`src/rtl/rf_pkg.sv`:
```
// Shared types and helpers for the parametrised register file.
//
// Contents:
//   rf_state_t   - sequencer state: INIT (preset load running) or READY.
//   rf_init_val  - preset value for entry idx, i.e. (idx + 1) truncated to width bits.
package rf_pkg;

  typedef enum logic {
    INIT  = 1'b0,
    READY = 1'b1
  } rf_state_t;

  // Result is 32 bits wide; callers cast it to their data width. For width >= 32 the
  // value is returned unmasked, and wider callers zero-extend it.
  function automatic logic [31:0] rf_init_val(input int unsigned idx, input int unsigned width);
    logic [31:0] val;
    val = idx + 32'd1;
    if (width < 32) begin
      val = val & ((32'd1 << width) - 32'd1);
    end
    return val;
  endfunction

endpackage

```
`src/rtl/rf_init_seq.sv`:
```
// Self-initialisation sequencer for param_register_file.
//
// After every reset it walks the counter from 0 to DEPTH-1, issuing one preset write per
// cycle, and then parks in READY.
//
// Ports:
//   clk        in   rising-edge clock
//   rst        in   synchronous active-high reset
//   init_we    out  preset write strobe (high for the whole INIT phase)
//   init_addr  out  preset write address
//   init_data  out  preset write data, rf_init_val(init_addr)
//   ready      out  registered; high from the first READY cycle on
module rf_init_seq
  import rf_pkg::*;
#(
  parameter int unsigned WIDTH = 8,
  parameter int unsigned DEPTH = 8,
  localparam int unsigned AW = $clog2(DEPTH)
) (
  input  logic             clk,
  input  logic             rst,
  output logic             init_we,
  output logic [AW-1:0]    init_addr,
  output logic [WIDTH-1:0] init_data,
  output logic             ready
);

  localparam logic [AW-1:0] LastIdx = AW'(DEPTH - 1);

  rf_state_t       state;
  logic [AW-1:0]   cnt;

  // Single-process FSM; ready is registered alongside the state.
  always_ff @(posedge clk) begin
    if (rst) begin
      state <= INIT;
      cnt   <= '0;
      ready <= 1'b0;
    end else begin
      unique case (state)
        INIT: begin
          if (cnt == LastIdx) begin
            state <= READY;
            ready <= 1'b1;
          end else begin
            cnt <= cnt + 1'b1;
          end
        end
        READY: begin
          ready <= 1'b1;
        end
        default: begin
          state <= INIT;
          cnt   <= '0;
          ready <= 1'b0;
        end
      endcase
    end
  end

  always_comb begin
    init_we   = (state == INIT);
    init_addr = cnt;
    init_data = WIDTH'(rf_init_val(32'(cnt), WIDTH));
  end

endmodule

```
`src/rtl/param_register_file.sv`:
```
// Parametrised WIDTH x DEPTH register file: two registered read ports, one write port.
// After each reset the contents are reloaded with presets (entry i = i+1) by rf_init_seq;
// external accesses are honoured only once ready is high.
//
// Ports:
//   clk, rst          clock, synchronous active-high reset
//   we, waddr, wdata  write port (out-of-range or pre-ready writes are dropped, werr pulses)
//   re, raddr1/2      read enable (both ports) and read addresses
//   rdata1/2, rvalid  registered read data, valid the cycle after an accepted read
//   ready             initialisation complete
//   werr              one-cycle pulse for each dropped write
//
// Build option: define RF_FORWARD_EN to forward wdata onto a read port whose address
// collides with an in-range write in the same cycle; otherwise reads return old content.
module param_register_file
  import rf_pkg::*;
#(
  parameter int unsigned WIDTH = 8,
  parameter int unsigned DEPTH = 8,
  localparam int unsigned AW = $clog2(DEPTH)
) (
  input  logic             clk,
  input  logic             rst,
  input  logic             we,
  input  logic [AW-1:0]    waddr,
  input  logic [WIDTH-1:0] wdata,
  input  logic             re,
  input  logic [AW-1:0]    raddr1,
  input  logic [AW-1:0]    raddr2,
  output logic [WIDTH-1:0] rdata1,
  output logic [WIDTH-1:0] rdata2,
  output logic             rvalid,
  output logic             ready,
  output logic             werr
);

  // One extra bit so DEPTH itself is representable for the range compares.
  localparam logic [AW:0] DepthW = (AW + 1)'(DEPTH);

  logic [WIDTH-1:0] mem [DEPTH];

  logic             init_we;
  logic [AW-1:0]    init_addr;
  logic [WIDTH-1:0] init_data;

  logic             waddr_ok, raddr1_ok, raddr2_ok;
  logic             ext_wr;
  logic             mem_we;
  logic [AW-1:0]    mem_addr;
  logic [WIDTH-1:0] mem_data;
  logic [WIDTH-1:0] rd1, rd2;
  logic             werr_d;

  rf_init_seq #(
    .WIDTH (WIDTH),
    .DEPTH (DEPTH)
  ) u_init_seq (
    .clk       (clk),
    .rst       (rst),
    .init_we   (init_we),
    .init_addr (init_addr),
    .init_data (init_data),
    .ready     (ready)
  );

  always_comb begin
    waddr_ok  = ({1'b0, waddr} < DepthW);
    raddr1_ok = ({1'b0, raddr1} < DepthW);
    raddr2_ok = ({1'b0, raddr2} < DepthW);
    ext_wr    = ready & we & waddr_ok;
    // While not ready a write is dropped regardless of address.
    werr_d    = we & (~ready | ~waddr_ok);
  end

  // The sequencer owns the array during INIT; ready and init_we are mutually exclusive.
  always_comb begin
    mem_we   = init_we | ext_wr;
    mem_addr = init_we ? init_addr : waddr;
    mem_data = init_we ? init_data : wdata;
  end

  // Storage is deliberately not reset; the sequencer reloads it after every reset.
  always_ff @(posedge clk) begin
    if (mem_we) begin
      mem[mem_addr] <= mem_data;
    end
  end

  always_comb begin
    rd1 = '0;
    rd2 = '0;
    if (raddr1_ok) begin
      rd1 = mem[raddr1];
    end
    if (raddr2_ok) begin
      rd2 = mem[raddr2];
    end
`ifdef RF_FORWARD_EN
    // ext_wr already excludes out-of-range writes, so those are never forwarded.
    if (ext_wr && (raddr1 == waddr)) begin
      rd1 = wdata;
    end
    if (ext_wr && (raddr2 == waddr)) begin
      rd2 = wdata;
    end
`endif
  end

  always_ff @(posedge clk) begin
    if (rst) begin
      rdata1 <= '0;
      rdata2 <= '0;
      rvalid <= 1'b0;
      werr   <= 1'b0;
    end else begin
      werr <= werr_d;
      if (ready && re) begin
        rdata1 <= rd1;
        rdata2 <= rd2;
        rvalid <= 1'b1;
      end else begin
        rvalid <= 1'b0;
      end
    end
  end

endmodule

```
`config.mk`:
```
export PLATFORM = asap7
export DESIGN_NAME = param_register_file
export DESIGN_NICKNAME = d
export VERILOG_FILES = /design/src/rtl/rf_pkg.sv /design/src/rtl/rf_init_seq.sv /design/src/rtl/param_register_file.sv
export SDC_FILE = /design/constraint.sdc
export NUM_CORES = 1
export LEC_CHECK = 0
export BUFFER_PORTS_ARGS = -buffer_cell BUFx2_ASAP7_75t_R
export CORE_MARGIN = 0.75
export CORE_UTILIZATION = 60
export CORNER = BC
export DETAILED_ROUTE_END_ITERATION = 7
export PLACE_DENSITY_LB_ADDON = 0.25
export REMOVE_ABC_BUFFERS = 1
export SYNTH_ARGS = -nofsm -noshare
export SYNTH_HDL_FRONTEND = slang
export SYNTH_HIERARCHICAL = 1
export SYNTH_MINIMUM_KEEP_SIZE = 0
export SYNTH_SLANG_ARGS = --single-unit
```
`constraint.sdc`:
```
# times in ps, capacitances in fF
create_clock -name clk -period 255 [get_ports clk]
set_input_delay 51 -clock clk [delete_from_list [all_inputs] [get_ports clk]]
set_output_delay 51 -clock clk [all_outputs]
set_load 0.5 [all_outputs]
```
==> results.json, run 1 <==
{
  "fp.coreArea_sq_um": 117,
  "crit_type": "register to register",
  "reg2reg_depth": 4,
  "dieArea_sq_um": 153,
  "post-place-ws_ps": 37.9,
  "ant_nets": 0,
  "die_h_microns": 12.4,
  "maxSlewHeadroom_pct": 65.3,
  "power.leakage_nw": 46.4,
  "p_total_w": 0.00172,
  "path_clk_slew_ps": 19,
  "stdcell_area_sq_um": 75.6,
  "drive_gt1_share_pct": 24.7,
  "worstHoldPathType": "primary input to register",
  "skew_ps": 2.95,
  "grtUsageTotal_pct": 11.8,
  "pin_count": 40,
  "fin_nets": 621,
  "clkSinkCount": 87,
  "cp.arrival_ps": 259,
  "vdd_drop_max_uv": 8420,
  "outcome": "finished clean",
  "rsz0062_at_grt": "false",
  "r2r_start": "u_init_seq/state",
  "max_clock_freq_mhz": 4520,
  "startpoint_type": "register",
  "worstSetupEndpoint": "mem[2][5]",
  "core.rowCount": 40,
  "cts_made_buffers": 9,
  "dr.max_layer_used": "M7",
  "ctsHoldBuffers": 0,
  "final-setup-viol-count": 0,
  "ys_warn_count": 33,
  "hpwl_microns": 1070,
  "r2r-end": "mem[2][5]",
  "timing.final.ws_setup_ps": 33.8,
  "drt_iter0_drc": 115,
  "hold_viol": 0,
  "gp_congestion": 0.593,
  "fin_hold_ws_ps": 11.9,
  "synth_area_sq_um": 71.0,
  "synth.avg_cell_area_sq_um": 0.124,
  "crit_start": "u_init_seq/state",
  "synthToLayoutAreaGrowth_pct": 6.47,
  "cts_root_buf": "BUFx4",
  "rrSetupSlack_ps": 34,
  "critPathCaptureType": "register",
  "grt_pass1_vias": 4474,
  "final_core_util_pct": 64.5,
  "placed_area_sq_um": 73.3,
  "via_per_inst": 7.39,
  "worstHoldStart": "rst",
  "fin_crit_sh_pct": 86.7,
  "period_minus_slack_ps": 221,
  "cts_setup_buffers": 0,
  "first_pass_iters": 4,
  "path_max_fanout": 18,
  "port_buffers": 39,
  "ys_seq_area_share_pct": 35.7,
  "ys_seq_elements": 87,
  "clk_latency_ps": 49,
  "drt-m2-wl_microns": 564,
  "overflow": 0,
  "synthCells": 574,
  "clock_path_buffers": 2,
  "p_per_area_nw_per_um2": 22800,
  "m3_length_microns": 690,
  "start_util_pct": 60.5,
  "totalWireLength_microns": 1430,
  "m4WireLength_microns": 143,
  "slew_viol_final": 0,
  "cts_resized": 0,
  "maxCapViolCount": 0,
  "post_drt_wl_per_cell_microns": 2.09,
  "drcViolationCount": 0,
  "synthDistinctLibCells": 26,
  "grt_max_degree": 30,
  "die_w_microns": 12.4,
  "grt_pass1_wl_microns": 2250,
  "cts_tree": "done",
  "antenna_cells": 0,
  "final_cell_mix": "DFFHQNx1, AO21x1, AOI21x1, NOR2x1, AND3x1",
  "vias": 5055,
  "crit_required_ps": 292,
  "htree_levels": 3,
  "tightest_slew_ps": 111,
  "final_common_cell": "DFFHQNx1"
}
==> per-stage QoR <==
step | setup TNS [ps] | cells
6_report | 0 | 684
4_1_cts | 0 | 684
2_1_floorplan | -295 | 538
3_3_place_gp | 0 | 669
3_5_place_dp | 0 | 669
5_1_grt | 0 | 684
==> worst min-delay path by stage <==
stage                         endpoint  slack, ps  cells past startpoint
6_report       u_init_seq/init_addr[0]         12                      2
5_1_grt        u_init_seq/init_addr[0]         10                      2
4_1_cts        u_init_seq/init_addr[0]         11                      2
3_5_place_dp                 mem[1][3]         36                      1
3_3_place_gp                 mem[7][7]         36                      1
2_1_floorplan                mem[5][1]         35                      1
==> power by group <==
group	switching (W)	internal, W
Combinational	0.000221	0.000223
Sequential	0.000143	0.000731
Clock	0.000175	0.000230
==> state kept, by name, indices dropped and copies added (netlist names) <==
register / count
mem: 64
rdata1: 8
rdata2: 8
u_init_seq/init_addr: 3
rvalid: 1
u_init_seq/ready: 1
u_init_seq/state: 1
werr: 1
==> metal layers <==
layer  up-vias  track usage [%]
M1        2010                -
M2        2700             29.3
M3         291             22.7
M4          46             2.84
M5           4             2.81
M6           4                0
M7           -                0
==> Yosys cell counts, drive strengths merged <==
cell    number  area, sq um
AND2        16         1.40
AND3        69         6.04
AO21        80         7.00
AO222       16         2.80
AO32         5        0.583
AOI21       72         8.40
AOI211       1        0.175
BUF         39         4.42
DFFHQN      87         25.4
INV         66         3.02
NAND2       11         1.37
NOR2        70         6.12
OA21        37         3.78
OA211        1        0.117
OR3          1       0.0875
OR4          1        0.102
TIELO        1       0.0437
XOR2         1        0.160
==> logic make-up (layout without fill, tap and decap cells) <==
logic type / after synthesis / in the layout / synth area share, %
AO/OA/AOI/OAI: 212 / 212 / 32.2
XOR/XNOR: 1 / 1 / 0.226
buffers and inverters: 105 / 132 / 10.5
flip-flops: 87 / 87 / 35.7
other: 1 / 4 / 0.0616
AND/OR/NAND/NOR: 168 / 168 / 21.3
==> cell type report <==
class                   count  area (sq um)
clock buffers              15          2.25
multi-input cells         381          38.1
well taps                  80          2.33
fillers                   645          41.7
tie cells                   4         0.175
flip-flops and latches     87          25.4
inverters                  66          3.02
repair buffers             51          4.30
==> worst max-delay path: stages (launching register included) <==
cell	delay (ps)
DFFHQNx1	67
INVx4	26
AO32x1	65
NAND2x2	31
AOI21x1	15
Power figures use the tool's default switching activity.
==> inputs of run 2 (changes only) <==
Settings changed: ABC_AREA set to 1.
==> run 2 against run 1 <==
Compared with the run above: cell count increased by 22%; routed wire length rose by 10%; die area increased by 16%; worst hold slack got worse by 1.4 ps; setup slack got worse by 20 ps; via count is 12% higher; global-route usage is 0.20 points lower; register-to-register slack got worse by 20 ps; synthesized cell count up 25%; sequential cell count is the same; power rose by 16%; maximum frequency is 8.5% lower; largest cell class unchanged; highest routed layer is now M5.
==> results.json, run 2 <==
{
  "outcome": "finished clean",
  "critPathCaptureType": "register",
  "path_max_fanout": 16,
  "slowest_stage": "DFFHQNx1",
  "gr-usage-m2_pct": 26.3,
  "largest_reg_flops": 64,
  "clockPowerShare_pct": 23.5,
  "p_int_w": 0.00125,
  "synth.avg_cell_area_sq_um": 0.118,
  "first_pass_iters": 3,
  "post-place-ws_ps": 21.1,
  "cp.buffers_inverters": 1,
  "vias": 5652,
  "p_per_area_nw_per_um2": 22100,
  "final-setup-viol-count": 0,
  "stdcell_area_sq_um": 90.6,
  "synthToLayoutAreaGrowth_pct": 7.69,
  "vdd_drop_max_uv": 8760,
  "start_util_pct": 61.3,
  "drt_iter0_drc": 93,
  "hold_viol": 0,
  "fin_nets": 763,
  "skew_ps": 3.31,
  "startpoint_type": "register",
  "fp.coreArea_sq_um": 137,
  "synthArstFlopShare_pct": 0,
  "gp_congestion": 0.567,
  "period_minus_slack_ps": 242,
  "die_h_microns": 13.3,
  "slew_viol_final": 0,
  "crit_chain": "BUFx3 -> AOI21x1 -> NOR2x2 -> NAND2x2 -> NAND2x1 -> OAI21x1",
  "ys_seq_area_share_pct": 30.2,
  "tns_ps": 0,
  "final_cell_mix": "NAND2x1, OAI21x1, INVx1, AOI21x1, DFFHQNx1",
  "ctsHoldBuffers": 0,
  "clk_latency_ps": 49,
  "cp.arrival_ps": 279,
  "power.leakage_nw": 52.1,
  "core.rowCount": 43,
  "crit_family": "simple AND/OR/NAND/NOR gates",
  "pwr-share-comb_pct": 31.8,
  "tightest_slew_ps": 115,
  "cts_root_buf": "BUFx4",
  "path_clk_slew_ps": 21,
  "via_per_inst": 6.79,
  "ys_warn_count": 33,
  "synth.largest_area_cell": "DFFHQNx1",
  "clkSinkCount": 87,
  "rsz0062_at_grt": "false",
  "yosys-top-cells-area": "DFFHQNx1, OAI21x1, NAND2x1, AOI21x1, NOR2x1",
  "pin_count": 40,
  "maxCapViolCount": 0,
  "fin_crit_sh_pct": 94.8,
  "final_common_cell": "NAND2x1",
  "max_clock_freq_mhz": 4140,
  "ys_top_cells_by_count": "NAND2x1, OAI21x1, INVx1, AOI21x1, DFFHQNx1",
  "ant_nets": 0,
  "crit_type": "register to register",
  "drive_gt1_share_pct": 12.6,
  "grtUsageTotal_pct": 11.6,
  "regMostFlops": "mem",
  "synth_top_cell_area_share_pct": 30.2,
  "drcViolationCount": 0,
  "yosysMostFrequentCell": "NAND2x1",
  "maxSlewHeadroom_pct": 63.9,
  "ys_seq_elements": 87,
  "largestRegisters": "mem: 64 flops, rdata1: 8 flops, rdata2: 8 flops",
  "grt_pass1_vias": 5417,
  "cts_tree": "done",
  "die_w_microns": 13.3,
  "multi_input_area_sq_um": 50.1,
  "clock_path_buffers": 2,
  "timing.final.ws_setup_ps": 13.4,
  "post_drt_wl_per_cell_microns": 1.90,
  "cts_setup_buffers": 0,
  "grt_max_degree": 36,
  "synthDistinctLibCells": 24,
  "fin_hold_ws_ps": 10.5,
  "overflow": 0,
  "power.share.sequential_pct": 44.7,
  "antenna_cells": 0,
  "critPathMaxStageDelay_ps": 62,
  "crit_required_ps": 292,
  "power_switching_w": 0.000756,
  "dieArea_sq_um": 178,
  "swShare_pct": 37.8,
  "htree_levels": 3,
  "m3_usage_pct": 24.6,
  "port_buffers": 39,
  "cts_resized": 0,
  "synth_area_sq_um": 84.1,
  "grt_pass1_wl_microns": 2620,
  "synthCells": 715,
  "grt-busiest-layer": "M2",
  "totalWireLength_microns": 1580,
  "placed_area_sq_um": 87.9,
  "grtUsagem4_pct": 2.18,
  "cts_made_buffers": 9,
  "worstHoldPathType": "primary input to register",
  "hpwl_microns": 1210,
  "fill_cells": 722,
  "final_core_util_pct": 66.0,
  "yosys_most_used_dff": "DFFHQNx1",
  "register_area_sq_um": 25.4
}
==> run 2: cell count changes after synthesis, sizes merged, moves of 22 or more <==
cell and change:
OA21 -36, INV +47, AO21 -55, OAI21 +120
AND3 -67, NAND2 +136, NAND3 +22
==> run 2: worst paths after layout <==
| path | slack (ps) | startpoint | endpoint | depth (start not counted) |
|---|---|---|---|---|
| setup reg to reg | 13 | u_init_seq/state | mem[0][0] | 6 |
| setup / recovery | 13 | u_init_seq/state | mem[0][0] | 6 |
| hold reg to reg | 38 | u_init_seq/ready | u_init_seq/ready | 1 |
| hold / removal | 11 | re | rvalid | 2 |
==> run 2: worst register-to-register path, stage by stage, from the launching register on <==
cell and delay (ps):
DFFHQNx1 62, BUFx3 35, AOI21x1 21, NOR2x2 34
NAND2x2 52, NAND2x1 18, OAI21x1 8
==> run 2: through the flow <==
step,total power [W],cells
after floorplan,0.00145,675
after global placement,0.00154,817
after detailed placement,0.00155,817
after CTS,0.00201,833
after global routing,0.00206,833
final,0.00200,833
==> run 2: kinds of logic (layout without fill, tap and decap cells) <==
family | Yosys count | after routing | share of synthesized area, %
flip-flops | 87 | 87 | 30.2
buffers and inverters | 156 | 185 | 10.2
AND/OR/NAND/NOR | 234 | 234 | 27.5
XOR/XNOR | 1 | 1 | 0.208
AO/OA/AOI/OAI | 236 | 236 | 31.9
other | 1 | 4 | 0.0520
==> run 2: per-layer routing <==
layer | vias to the layer above | routed length [microns]
M7 | - | 0
M6 | 0 | 0
M5 | 0 | 29
M4 | 35 | 128
M3 | 275 | 815
M2 | 3042 | 606
M1 | 2300 | -
==> run 2: cell type report <==
class	count	area share [%]
clock buffer	13	2.72
clock inverter	3	0.290
inverter	113	5.55
multi-input combinational	471	55.3
sequential	87	28.0
tap	86	2.77
tie	4	0.193
timing repair buffer	56	5.17
==> run 2: power by group through the flow <==
stage | Sequential (W) | Clock (W) | Combinational [W]
floorplan | 0.000897 | 0 | 0.000551
finish | 0.000895 | 0.000470 | 0.000637
detailed placement | 0.000918 | 0 | 0.000636
global placement | 0.000915 | 0 | 0.000625
CTS | 0.000895 | 0.000472 | 0.000639
global route | 0.000904 | 0.000486 | 0.000673
